$ cat config.mk
export PLATFORM = ihp-sg13g2
export DESIGN_NAME = rst_seq_gen
export DESIGN_NICKNAME = d
export VERILOG_FILES = /design/src/rtl/rst_seq_gen.sv
export SDC_FILE = /design/constraint.sdc
export NUM_CORES = 1
export LEC_CHECK = 0
export ABC_AREA = 1
export BUFFER_PORTS_ARGS = -buffer_cell sg13g2_buf_2
export CELL_PAD_IN_SITES_DETAIL_PLACEMENT = 1
export CELL_PAD_IN_SITES_GLOBAL_PLACEMENT = 1
export CORE_MARGIN = 22
export CORE_UTILIZATION = 40
export DETAILED_ROUTE_END_ITERATION = 8
export PLACE_DENSITY = 0.83
export SLEW_MARGIN = 10
export SYNTH_ARGS = -nofsm -noshare
export SYNTH_HDL_FRONTEND = slang
export SYNTH_SLANG_ARGS = --single-unit
$ cat constraint.sdc
create_clock -name clk -period 1.02 [get_ports clk]
set_input_delay 0.051 -clock clk [delete_from_list [all_inputs] [get_ports clk]]
set_output_delay 0.051 -clock clk [all_outputs]
set_load 0.005 [all_outputs]
$ cat src/rtl/rst_seq_gen.sv
// rst_seq_gen: tick-rate prescaler, debounced reset button and staggered,
// strictly ordered release of NUM_RST active-low reset domains.
module rst_seq_gen #(
    parameter int DIV        = 500,
    parameter int FILT_LEN   = 8,
    parameter int HOLD_TICKS = 4,
    parameter int NUM_RST    = 3,
    parameter int STAGGER    = 2
) (
    input  logic               clk,
    input  logic               rstn,
    input  logic               rst_btn_n,
    output logic               tick,
    output logic [NUM_RST-1:0] sysrstn,
    output logic               ready
);

    localparam int CW = $clog2(DIV);
    localparam int HW = (HOLD_TICKS > 1) ? $clog2(HOLD_TICKS) : 1;
    localparam int SW = (STAGGER > 1) ? $clog2(STAGGER) : 1;

    localparam logic [CW-1:0] CNT_LAST  = CW'(DIV - 1);
    localparam logic [CW-1:0] CNT_ONE   = CW'(1);
    localparam logic [HW-1:0] HOLD_LAST = HW'(HOLD_TICKS - 1);
    localparam logic [HW-1:0] HOLD_ONE  = HW'(1);
    localparam logic [SW-1:0] STAG_LAST = SW'(STAGGER - 1);
    localparam logic [SW-1:0] STAG_ONE  = SW'(1);

    typedef enum logic [1:0] {
        ST_ASSERT  = 2'd0,
        ST_HOLD    = 2'd1,
        ST_RELEASE = 2'd2,
        ST_RUN     = 2'd3
    } state_t;

    logic [1:0]          sync_r;
    logic                btn_s;
    logic [CW-1:0]       cnt_r;
    logic                tick_r;
    logic [FILT_LEN-1:0] flt_r;
    logic [FILT_LEN-1:0] flt_next_s;
    logic                btn_ok_s;
    state_t              state_r;
    logic [HW-1:0]       hold_cnt_r;
    logic [SW-1:0]       stag_cnt_r;
    logic [NUM_RST-1:0]  sysrstn_r;
    logic [NUM_RST-1:0]  rel_next_s;
    logic                ready_r;

    assign btn_s      = sync_r[1];
    assign flt_next_s = FILT_LEN'({flt_r, btn_s});
    assign btn_ok_s   = &flt_r;
    // Released domains form a thermometer code, so shifting in a 1 frees the next index.
    assign rel_next_s = NUM_RST'({sysrstn_r, 1'b1});

    assign tick    = tick_r;
    assign sysrstn = sysrstn_r;
    assign ready   = ready_r;

    // Two-stage synchroniser for the raw button.
    always_ff @(posedge clk or negedge rstn) begin
        if (!rstn) begin
            sync_r <= 2'b00;
        end else begin
            sync_r <= {sync_r[0], rst_btn_n};
        end
    end

    // Prescaler: free-running 0..DIV-1 counter, tick registered one cycle after the wrap value.
    always_ff @(posedge clk or negedge rstn) begin
        if (!rstn) begin
            cnt_r  <= {CW{1'b0}};
            tick_r <= 1'b0;
        end else begin
            tick_r <= (cnt_r == CNT_LAST);
            if (cnt_r == CNT_LAST) begin
                cnt_r <= {CW{1'b0}};
            end else begin
                cnt_r <= cnt_r + CNT_ONE;
            end
        end
    end

    // Button filter: one sample per tick; release needs FILT_LEN consecutive highs.
    always_ff @(posedge clk or negedge rstn) begin
        if (!rstn) begin
            flt_r <= {FILT_LEN{1'b0}};
        end else if (tick_r) begin
            flt_r <= flt_next_s;
        end else begin
            flt_r <= flt_r;
        end
    end

    // Sequencer: hold all domains, then release them one per STAGGER ticks; abort wins.
    always_ff @(posedge clk or negedge rstn) begin
        if (!rstn) begin
            state_r    <= ST_ASSERT;
            hold_cnt_r <= {HW{1'b0}};
            stag_cnt_r <= {SW{1'b0}};
            sysrstn_r  <= {NUM_RST{1'b0}};
            ready_r    <= 1'b0;
        end else if ((state_r != ST_ASSERT) && !btn_ok_s) begin
            state_r    <= ST_ASSERT;
            hold_cnt_r <= {HW{1'b0}};
            stag_cnt_r <= {SW{1'b0}};
            sysrstn_r  <= {NUM_RST{1'b0}};
            ready_r    <= 1'b0;
        end else begin
            case (state_r)
                ST_ASSERT: begin
                    if (btn_ok_s) begin
                        state_r    <= ST_HOLD;
                        hold_cnt_r <= {HW{1'b0}};
                    end else begin
                        state_r <= ST_ASSERT;
                    end
                end
                ST_HOLD: begin
                    if (tick_r) begin
                        if (hold_cnt_r == HOLD_LAST) begin
                            sysrstn_r  <= rel_next_s;
                            ready_r    <= &rel_next_s;
                            stag_cnt_r <= {SW{1'b0}};
                            state_r    <= (&rel_next_s) ? ST_RUN : ST_RELEASE;
                        end else begin
                            hold_cnt_r <= hold_cnt_r + HOLD_ONE;
                        end
                    end else begin
                        state_r <= ST_HOLD;
                    end
                end
                ST_RELEASE: begin
                    if (tick_r) begin
                        if (stag_cnt_r == STAG_LAST) begin
                            sysrstn_r  <= rel_next_s;
                            ready_r    <= &rel_next_s;
                            stag_cnt_r <= {SW{1'b0}};
                            state_r    <= (&rel_next_s) ? ST_RUN : ST_RELEASE;
                        end else begin
                            stag_cnt_r <= stag_cnt_r + STAG_ONE;
                        end
                    end else begin
                        state_r <= ST_RELEASE;
                    end
                end
                ST_RUN: begin
                    state_r <= ST_RUN;
                end
                default: begin
                    state_r    <= ST_ASSERT;
                    hold_cnt_r <= {HW{1'b0}};
                    stag_cnt_r <= {SW{1'b0}};
                    sysrstn_r  <= {NUM_RST{1'b0}};
                    ready_r    <= 1'b0;
                end
            endcase
        end
    end

endmodule

Word-level counts from Yosys, hierarchy flattened

Cells that the tools add are included.

Add/subtract/negate cells: 3
Multipliers: 0
Div/mod/pow operators: 0
Magnitude comparators: 0
Eq/ne operators: 13
Shifts and indexed selects: 0
Muxes and demuxes: 32
Bitwise operators: 0
Reductions and logical operators: 12

Operators with widths:

| operator            | number |
|---|---|
| $mux 2              | 9 |
| $ne 3x3->1 const B  | 6 |
| $mux 3              | 5 |
| $mux 1              | 12 |
| $add 9x1->9 const B | 1 |
| $eq 9x9->1 const B  | 1 |
| $mux 9              | 1 |
| $ne 4x4->1 const B  | 2 |
| $pmux 2 s4          | 1 |
| $reduce_and 4->1    | 2 |
| $reduce_and 8->1    | 1 |
| $eq 2x2->1 const B  | 3 |
| $pmux 3 s2          | 1 |
| $reduce_bool 3->1   | 2 |
| $reduce_and 5->1    | 1 |
| $pmux 1 s2          | 2 |
| $pmux 2 s2          | 1 |
| $reduce_and 2->1    | 2 |
| $add 2x1->2 const B | 1 |
| $eq 2x1->1 const B  | 1 |
| $logic_not 2->1     | 1 |
| $reduce_bool 2->1   | 1 |
| $add 1x1->1 const B | 1 |
| $logic_and 1x1->1   | 1 |
| $logic_not 1->1     | 1 |

Flip-flop bits (word level): 29
Latch bits: 0
RAM bits: 0
Bits in read-only memories: 0
Input port bits: 3
Output and inout port bits: 5
Word-level logic and storage cells: 69
Memories: 0

Logic depth before layout (Yosys ltp)

Gate-level depths: netlist of run 1.

Depth after elaboration: 6
Gate-level depth with buffers: 10
Gate-level depth less buffers: 9

Worst setup path after synthesis of run 1

Ideal clock, no wire load.

Kind: flip-flop to flip-flop
From: register flt_r[3]
To: register stag_cnt_r
Library setup time: 121 ps
Data arrival time: 824 ps
Data required time: 899 ps
Path slack: 75 ps
Cell stages (with the launch flop): 9
Buffers on the path: 1
Clock period less this slack: 945 ps
Cells stage by stage: dfrbpq_1 -> nand2_2 -> nor2_2 -> nand2_2 -> nor2b_2 -> nand3_1 -> buf_4 -> nand3_1 -> nor2b_1

Cells in the longest elaborated chain, start to end: 5
Elaborated cells on any way between the ends: 9
Those cells by class: eq/ne (3); mux (1); reduce/logical (5)

Ends and longest elaborated chain:

| element                                                   | line | RTL |
|---|---|---|
| from (decl)                                               | 40   | `logic [FILT_LEN-1:0] flt_r;` |
| from (signal assigned)                                    | 87   | `flt_r <= {FILT_LEN{1'b0}};` |
| from (signal assigned)                                    | 89   | `flt_r <= flt_next_s;` |
| from (signal assigned)                                    | 91   | `flt_r <= flt_r;` |
| $reduce_and 8->1 *                                        | 52   | `assign btn_ok_s = &flt_r;` |
| $logic_not 1->1 *                                         | 103  | `end else if ((state_r != ST_ASSERT) && !btn_ok_s) begin` |
| $logic_and 1x1->1 *                                       | 103  |  |
| $ne 3x3->1 (no line) or $reduce_bool 3->1 (tied branches) | -    |  |
| $reduce_and 4->1 (no line)                                | -    |  |
| to (signal assigned)                                      | 100  | `stag_cnt_r <= {SW{1'b0}};` |
| to (signal assigned)                                      | 106  | `stag_cnt_r <= {SW{1'b0}};` |
| to (signal assigned)                                      | 124  | `stag_cnt_r <= {SW{1'b0}};` |
| to (decl)                                                 | 45   | `logic [SW-1:0] stag_cnt_r;` |

Every way passes the cells marked *; elsewhere a longest branch is shown, timed or not.
A chain may end at the register's enable or synchronous reset.

Worst setup path in the final report of run 1

Same ends and word-level chain as after synthesis.

==> results of run 1 <==
timing repair:
| item | in CTS | in global routing |
|---|---|---|
| setup endpoints to repair | 7 | 12 |
| gates resized for setup | 10 | 10 |
| pin swaps | 4 | 6 |
| setup buffers | 4 | 3 |
| endpoints found under the hold margin | 1 | 0 |
| hold buffers | 1 | 0 |
stage by stage:
step | cells | hold slack (ps) | area, µm²
after floorplan | 145 | 83.2 | 2380
after global placement | 167 | 142 | 2550
final | 187 | 60.4 | 2830
after detailed placement | 167 | 144 | 2550
after global routing | 187 | 49.6 | 2830
after CTS | 184 | 59.5 | 2770
cells by family after synthesis:
family	count (synthesis)
AND/OR/NAND/NOR	64
flip-flops	29
AO/OA/AOI/OAI	28
XOR/XNOR	2
buffers and inverters	22
cell type report:
class / instances / share of cell area
Clock buffer: 9 / 0.0462
Clock inverter: 3 / 0.00577
Inverter: 19 / 0.0372
Multi-Input combinational cell: 94 / 0.303
Sequential cell: 29 / 0.507
Timing Repair Buffer: 33 / 0.101
how the worst max path moves through the flow:
stage,cells past startpoint,endpoint,start
after floorplan,8,stag_cnt_r,flt_r[3]
after global placement,8,stag_cnt_r,flt_r[1]
after detailed placement,9,ready,flt_r[5]
after CTS,9,ready,flt_r[5]
after global routing,9,stag_cnt_r,flt_r[3]
final,9,stag_cnt_r,flt_r[3]
cells in the mapped netlist (3+ instances only):
master    number  area (µm²)
nand4_1        3        32.7
a21oi_1       22         200
nor2_1         4        29.0
o21ai_1        5        45.4
inv_1         19         103
nor3_1         5        45.4
nand3_1        6        54.4
nand2_1       32         232
nand2_2        6        65.3
dfrbpq_1      29        1420
layer usage:
layer / track usage / routed length (µm)
Metal5: 0 / 0
Metal4: 0 / 146
Metal3: 0.0636 / 1730
Metal2: 0.126 / 2550
power groups by stage:
stage               combinational [µW]  clock [µW]  sequential, µW
global placement                  19.1           0            1540
detailed placement                20.1           0            1540
floorplan                       0.0118           0            1540
CTS                               22.4         635            1520
global route                      24.2         680            1520
finish                            21.9         623            1520
sequential cells by signal, indices dropped and copies added (netlist names), 2 cells and up:
signal,flops
flt_r,8
cnt_r,9
sysrstn,3
sync_r,2
state_r,2
hold_cnt_r,2
worst reg2reg max path, stage delays in order, from the launching register on:
cell      delay [ps]
dfrbpq_2         190
nand2_2           60
nor2_2            90
nand2_2           80
nor2b_2           60
nand3_1           80
buf_4            100
nand3_1           40
buf_4            120
nor2b_1           90
cell usage in the layout (no fill, tap or decap), types with 2 or more instances in the layout:
master and n:
nand2_1 25, a21oi_1 22, dfrbpq_1 22, inv_1 21, buf_1 20, nand2_2 13
buf_4 12, buf_2 9, dfrbpq_2 7, nand3_1 6, nor3_1 5, o21ai_1 5
nor2_1 4, nand4_1 3, nor2b_2 2, xor2_1 2, nor4_1 2, nor2_2 2
==> flow_summary.yaml, run 1 <==
status:
  status: "finished, violations left"
  violations: "setup timing"
clocking:
  cts_buffers: 9
  clkSinkCount: 29
  cts-root-buf: "buf_4"
  htreeDepth: 3
  path_clk_slew_ps: 40
  clk_latency_ps: 220
  cts_tree: "built"
  clockBufferDepth: 2
synth:
  synth_warnings: 1
  synth_seq_cells: 29
  synth_compound_area_frac: 0.107
  synth_comb_area_leader: "simple AND/OR/NAND/NOR gates"
  avgSynthCellArea_um2: 16.4
  synth_ff_type: "dfrbpq_1"
  mappedNetlistArea_um2: 2380
  synth-seq-area-share: 0.597
  synthCells: 145
  synth-simple-area-share: 0.228
  muxShareOfSynthArea: 0
  synthesis.nets: 148
  synthXorXnorAreaFrac: 0.0122
  synth.distinct_cells: 19
sta:
  tightest_slew_ps: 240
  period_share: 1.02
  fin_crit_ps: 1040
  fin_skew_ps: 4.52
  drv_fanout: 0
  slew_headroom: 0.904
  setup_ws_ps: -19.7
  fmax_ghz: 0.962
  rsz0062_at_grt: "yes"
  setup_tns_ps: -31.5
  finalHoldViolCount: 0
  finalMaxSlewViolations: 0
  setup_viol: 3
power:
  combPwrFrac: 0.010
  swShare: 0.142
  internal-power_uw: 1860
  power_switching_uw: 308
  leakagePower_uw: 0.181
  finalPower_uw: 2170
  ir_drop_mv: 5.74
  clkPwrFrac: 0.287
  power.density_nw_per_um2: 766
  p_seq_frac: 0.703
critical_path:
  path_class: "register to register"
  crit_buf_inv: 2
  rr_worst_depth: 9
  start_kind: "register"
  r2r-start: "flt_r[3]"
  cp_slowest_stage_delay_ps: 190
  reg2reg_setup_slack_ps: -20
  path_delay_family: "simple AND/OR/NAND/NOR gates"
  r2r_end: "stag_cnt_r"
  endpoint_kind: "register"
  slowest_stage: "dfrbpq_2"
  required_ps: 1120
  cp_max_fo: 5
  arrival_ps: 1140
  crit_chain: "nand2_2, nor2_2, nand2_2, nor2b_2, nand3_1, buf_4, nand3_1, buf_4, nor2b_1"
floorplanning:
  die_area_um2: 14700
  core_area_um2: 5810
  io_pins: 8
  start_util: 0.410
  die_height_um: 121
  fp-row-count: 20
  die_w_um: 121
  well_tap_count: 0
global_routing:
  grt.overflow.total: 0
  antenna_found_initial: 0
  grt_pass1_wl_mm: 6.94
  grt_max_degree: 9
  grtUsageTotal: 0.0452
  grt_pass1_vias: 1158
cells_and_area:
  regArea_um2: 1430
  final_layout_size_suffix_gt1_frac: 0.246
  utilization: 0.487
  num-fill-cells: 405
  nNetsFinal: 189
  syn_to_final_growth_pct: 18.8
  multiInputGateArea_um2: 856
  n_antenna_cell: 0
route:
  drc_errors: 0
  num_vias: 1143
  drt.antenna.violating_nets: 0
  drtPass1Iterations: 4
  dr.first_iter.drc_count: 63
  routed_via_density: 6.11
  drt-total-wl_mm: 4.42
  avgRoutedWirePerCell_um: 23.7
place:
  place.gp.congestion: 0.473
  dp_hpwl_mm: 3.03
  io_buffers: 7
  pre_cts_slack_ps: -108
job:
  cap_violations: 0
worst_hold_path:
  hp-class: "input pin to async pin"
No activity file was read; power rests on OpenSTA's default activity.
==> run 2: changes to the inputs <==
Settings changed: ABC_AREA 1 to default, PLACE_DENSITY 0.83 to default, PLACE_DENSITY_LB_ADDON from default to 0.1, SKIP_LAST_GASP from default to 1.
==> run 2 against run 1 <==
- the run now ends clean
- area after synthesis up 2.9%
- sequential share of layout area up 0.30 points
- power fell by 0.55%
- combinational power up 5%
- count of clock-buffer cells in the layout is the same
- design area shrank 0.83%
- flip-flop and latch count unchanged
- setup slack better by 65 ps
==> flow_summary.yaml, run 2 <==
synth:
  synth_compound_area_frac: 0.103
  synthTopCellsByCount: "dfrbpq_1, mux2_1, o21ai_1"
  synthesis.nets: 128
  synth_area_leaders: "dfrbpq_1, mux2_1, a21o_1, o21ai_1, xor2_1"
  synth_warnings: 1
  synth-seq-area-share: 0.580
  synth.distinct_cells: 26
  synthCells: 125
  yosys.area.top_type_share: 0.580
  synth_ff_type: "dfrbpq_1"
  synth_seq_cells: 29
  synth-simple-area-share: 0.164
  synth_comb_area_leader: "simple AND/OR/NAND/NOR gates"
  synth_most_common_cell: "dfrbpq_1"
  synthXorXnorAreaFrac: 0.0356
  yosys.area.top_type: "dfrbpq_1"
  avgSynthCellArea_um2: 19.6
  mappedNetlistArea_um2: 2450
  muxShareOfSynthArea: 0.0741
place:
  dp_hpwl_mm: 2.97
  place.gp.congestion: 0.471
  placed_cell_area_um2: 2560
  io_buffers: 7
sta:
  fin_skew_ps: 4.87
  fin_crit_ps: 975
  fmax_ghz: 1.03
  setup_tns_ps: 0
  finalMaxSlewViolations: 0
  timing.hold.ws_ps: 61.9
  tightest_slew_ps: 235
  period_share: 0.956
  drv_fanout: 0
  slew_headroom: 0.906
  finalHoldViolCount: 0
  setup_viol: 0
  rsz0062_at_grt: "yes"
floorplanning:
  fp-row-count: 20
  start_util: 0.417
  die_area_um2: 14900
  io_pins: 8
  die_w_um: 122
  well_tap_count: 0
  core_area_um2: 5880
  die_height_um: 122
global_routing:
  use_metal2: 0.115
  grtUsageTotal: 0.0435
  busiest_layer: "Metal2"
  grt.overflow.total: 0
  gr-usage-metal3: 0.0653
  antenna_found_initial: 0
  grt_pass1_vias: 1061
  grt_max_degree: 9
  use_metal4: 0
  grt_pass1_wl_mm: 6.65
critical_path:
  cp_max_fo: 5
  slowest_stage: "or2_2"
  cp_slowest_stage_delay_ps: 200
  start_kind: "register"
  endpoint_kind: "register"
  path_class: "register to register"
  crit_chain: "nand4_1, or2_2, buf_2, a221oi_1, a21o_1"
  arrival_ps: 1080
  crit_buf_inv: 1
  path_delay_family: "simple AND/OR/NAND/NOR gates"
  required_ps: 1120
  reg2reg_setup_slack_ps: 40
status:
  status: "complete, no violations"
cells_and_area:
  regMostFlops: "cnt_r"
  num-fill-cells: 383
  finalInstanceArea_um2: 2810
  final_layout_size_suffix_gt1_frac: 0.203
  syn_to_final_growth_pct: 14.5
  n_antenna_cell: 0
  nNetsFinal: 160
  largest_reg_flops: 9
  utilization: 0.477
  layout_common_cells: "dfrbpq_1, buf_2, buf_1"
  final_common_cell: "dfrbpq_1"
clocking:
  cts-root-buf: "buf_4"
  cts_tree: "built"
  cts_buffers: 9
  clkSinkCount: 29
  clockBufferDepth: 2
  clk_latency_ps: 220
  htreeDepth: 3
  path_clk_slew_ps: 40
power:
  leakagePower_uw: 0.194
  power.density_nw_per_um2: 769
  ir_drop_mv: 3.94
route:
  dr.first_iter.drc_count: 20
  routed_via_density: 6.18
  drtPass1Iterations: 3
  num_vias: 976
  drc_errors: 0
  drt.antenna.violating_nets: 0
  avgRoutedWirePerCell_um: 25.8
  drt-total-wl_mm: 4.07
worst_hold_path:
  hp-class: "input pin to async pin"
job:
  cap_violations: 0
==> run 2: cell count changes in the layout (fill, tap and decap cells not counted), sizes merged, moves of 4 or more <==
cell	change
buf	-5
a21oi	-19
inv	-12
or2	+4
a21o	+6
mux2	+10
nor3	-4
nand2	-32
==> run 2: final cells by class <==
cell class	instances	area, µm²	area share
flip-flops and latches	29	1430	0.510
multi-input cells	82	947	0.338
repair buffers	28	243	0.0867
clock buffers	9	131	0.0466
inverters	7	38.1	0.0136
clock inverters	3	16.3	0.00582
==> run 2: path summary, 6_finish.rpt <==
kind / to / depth (start not counted) / start
max: sysrstn[2] / 5 / flt_r[5]
min: cnt_r[0] / 1 / rstn
max reg2reg: sysrstn[2] / 5 / flt_r[5]
min reg2reg: sync_r[1] / 0 / sync_r[0]
max in group asynchronous: cnt_r[6] / 2 / rstn
min in group clk: sync_r[1] / 0 / sync_r[0]
==> run 2: worst register-to-register path: cells and delay by family (launching register included) <==
| kind | cells | stage delay, ps |
|---|---|---|
| buffers and inverters | 1 | 90 |
| AO/OA/AOI/OAI | 2 | 220 |
| AND/OR/NAND/NOR | 2 | 350 |
| flip-flops | 1 | 190 |
==> run 2: layer usage <==
layer	wire (µm)	vias to the layer above
Metal3	1710	12
Metal2	2320	440
Metal1	-	524
Metal5	0	-
Metal4	38	0
==> run 2: timing repair <==
action                                 in CTS  in global routing
setup endpoints to repair                   1                 14
gates resized for setup                     1                 10
pin swaps                                   0                  6
hold buffers                                1                  0
cloned                                      0                  0
setup buffers                               0                  5
endpoints found under the hold margin       1                  0
==> run 2: through the flow <==
stage	power, µW	cells	worst slack [ps]
2_1_floorplan	1540	125	165
3_3_place_gp	1560	140	57.9
3_5_place_dp	1560	140	21.9
4_1_cts	2170	153	13.3
5_1_grt	2230	158	-26.0
6_report	2160	158	44.9
==> run 2: logic make-up after synthesis <==
logic type,count (synthesis)
compound gates,23
xor+xnor,6
buf+inv,14
flops,29
mux,10
simple gates,43
==> run 2: power by group <==
part           internal, µW  switching, µW
clock network           330            279
registers              1520          0.536
logic                  6.89           16.1
==> run 3: changes to the inputs <==
Clock period 1.02 ns to 0.92 ns, I/O delays scaled along.
==> run 3 against run 2 <==
- the run now ends with setup timing unresolved
- design area is 4.5% higher
- non-clock buffer count up 19
- flip-flop and latch count is the same
- register-to-register slack worse by 90 ps
- global-route usage grew 0.064 points
- cell count up 12%
- first-iteration DRC count is 40% lower
- die area is the same
- via count is 8.3% higher
- combinational power up 18%
==> flow_summary.yaml, run 3 (synthesis gave the netlist of run 2 again) <==
status:
  status: "finished, violations left"
  violations: "setup timing"
sta:
  finalHoldViolCount: 0
  tightest_slew_ps: 229
  fin_skew_ps: 6.32
  slew_headroom: 0.909
  setup_viol: 5
  setup_tns_ps: -138
  rsz0062_at_grt: "yes"
  period_share: 1.04
  fmax_ghz: 1.04
  drv_fanout: 0
  setup_ws_ps: -41.0
  finalMaxSlewViolations: 0
  fin_crit_ps: 961
cells_and_area:
  n_antenna_cell: 0
  regMostFlops: "cnt_r"
  largest_reg_flops: 9
  layout_common_cells: "buf_1, dfrbpq_1, buf_2"
  final_layout_size_suffix_gt1_frac: 0.164
  syn_to_final_growth_pct: 19.6
  final_common_cell: "buf_1"
  nNetsFinal: 179
power:
  power.density_nw_per_um2: 815
  finalPower_uw: 2390
  leakagePower_uw: 0.181
  ir_drop_mv: 4.24
floorplanning:
  core_area_um2: 5880
  start_util: 0.417
  io_pins: 8
  well_tap_count: 0
  die_w_um: 122
  fp-row-count: 20
  die_height_um: 122
  die_area_um2: 14900
clocking:
  clockBufferDepth: 2
  path_clk_slew_ps: 40
  htreeDepth: 3
  clkSinkCount: 29
  clk_latency_ps: 220
  cts-root-buf: "buf_4"
  cts_buffers: 9
  cts_tree: "built"
global_routing:
  grtUsageTotal: 0.0441
  grt_max_degree: 9
  antenna_found_initial: 0
  grt.overflow.total: 0
  grt_pass1_wl_mm: 6.89
  grt_pass1_vias: 1132
critical_path:
  endpoint_kind: "register"
  arrival_ps: 1060
  path_class: "register to register"
  cp_slowest_stage_delay_ps: 230
  start_kind: "register"
  crit_chain: "nand4_1, or2_2, a221oi_1, a21o_1"
  cp_max_fo: 8
  required_ps: 1020
  slowest_stage: "or2_2"
place:
  place.gp.congestion: 0.469
  pre_cts_slack_ps: -11.4
  io_buffers: 7
  dp_hpwl_mm: 3.03
route:
  wl_metal2_mm: 2.42
  drt.antenna.violating_nets: 0
  drt-total-wl_mm: 4.32
  num_vias: 1057
  avgRoutedWirePerCell_um: 24.4
  routed_via_density: 5.97
  dr.first_iter.drc_count: 12
  route.metal3.wl_mm: 1.88
  metal4WireLength_um: 29
  drtPass1Iterations: 4
  drc_errors: 0
worst_hold_path:
  hp-class: "input pin to async pin"
job:
  cap_violations: 0
-- run 3: cell types whose count changed in the layout (fill, tap and decap cells not counted), sizes merged --
cell	change
buf	+19
-- run 3: layout make-up --
type	count	area, µm²
multi-input cells	82	934
clock inverters	3	16.3
repair buffers	47	386
inverters	7	38.1
flip-flops and latches	29	1420
fillers	399	2950
clock buffers	9	131
-- run 3: power breakdown --
part | internal, µW | switching (µW)
Clock | 366 | 306
Combinational | 8.85 | 18.3
Sequential | 1690 | 0.507
Total | 2060 | 325
-- run 3: per-stage QoR --
step | cell area (µm²) | util | std cells | hold slack (ps)
global route | 2930 | 0.498 | 177 | 52.1
CTS | 2860 | 0.487 | 170 | 57.7
detailed placement | 2700 | 0.459 | 157 | 140
floorplan | 2450 | - | 125 | 78.2
finish | 2930 | 0.498 | 177 | 61.8
global placement | 2700 | 0.459 | 157 | 139
-- run 3: worst max-delay path: cells and delay by family (launching register included) --
family           cells  cell delay, ps
flip-flops           1             190
AO/OA/AOI/OAI        2             260
AND/OR/NAND/NOR      2             390
-- run 3: worst paths after layout --
| check | from | to | slack (ps) | cells after the start |
|---|---|---|---|---|
| worst max register to register | flt_r[6] | sysrstn[1] | -40 | 4 |
| worst max-delay path | flt_r[6] | sysrstn[1] | -40 | 4 |
| worst min-delay path | rstn | flt_r[5] | 60 | 1 |
| max in group asynchronous | rstn | flt_r[3] | 550 | 2 |
| worst min register to register | sync_r[0] | sync_r[1] | 200 | 0 |
| min in group clk | sync_r[0] | sync_r[1] | 200 | 0 |
-- run 3: timing repair --
item / in CTS / in global routing
endpoints found under the setup margin: 8 / 12
pin swaps: 2 / 7
setup buffers: 0 / 7
endpoints found under the hold margin: 1 / 0
gates resized for setup: 2 / 7
hold buffers: 1 / 0
-- run 3: metal layers --
layer   track usage  part of all wire  vias to the layer above
Metal2        0.113              0.56                      487
Metal5            0                 0                        -
Metal1            -                 -                      561
Metal4            0            0.0067                        0
Metal3       0.0693              0.43                        9
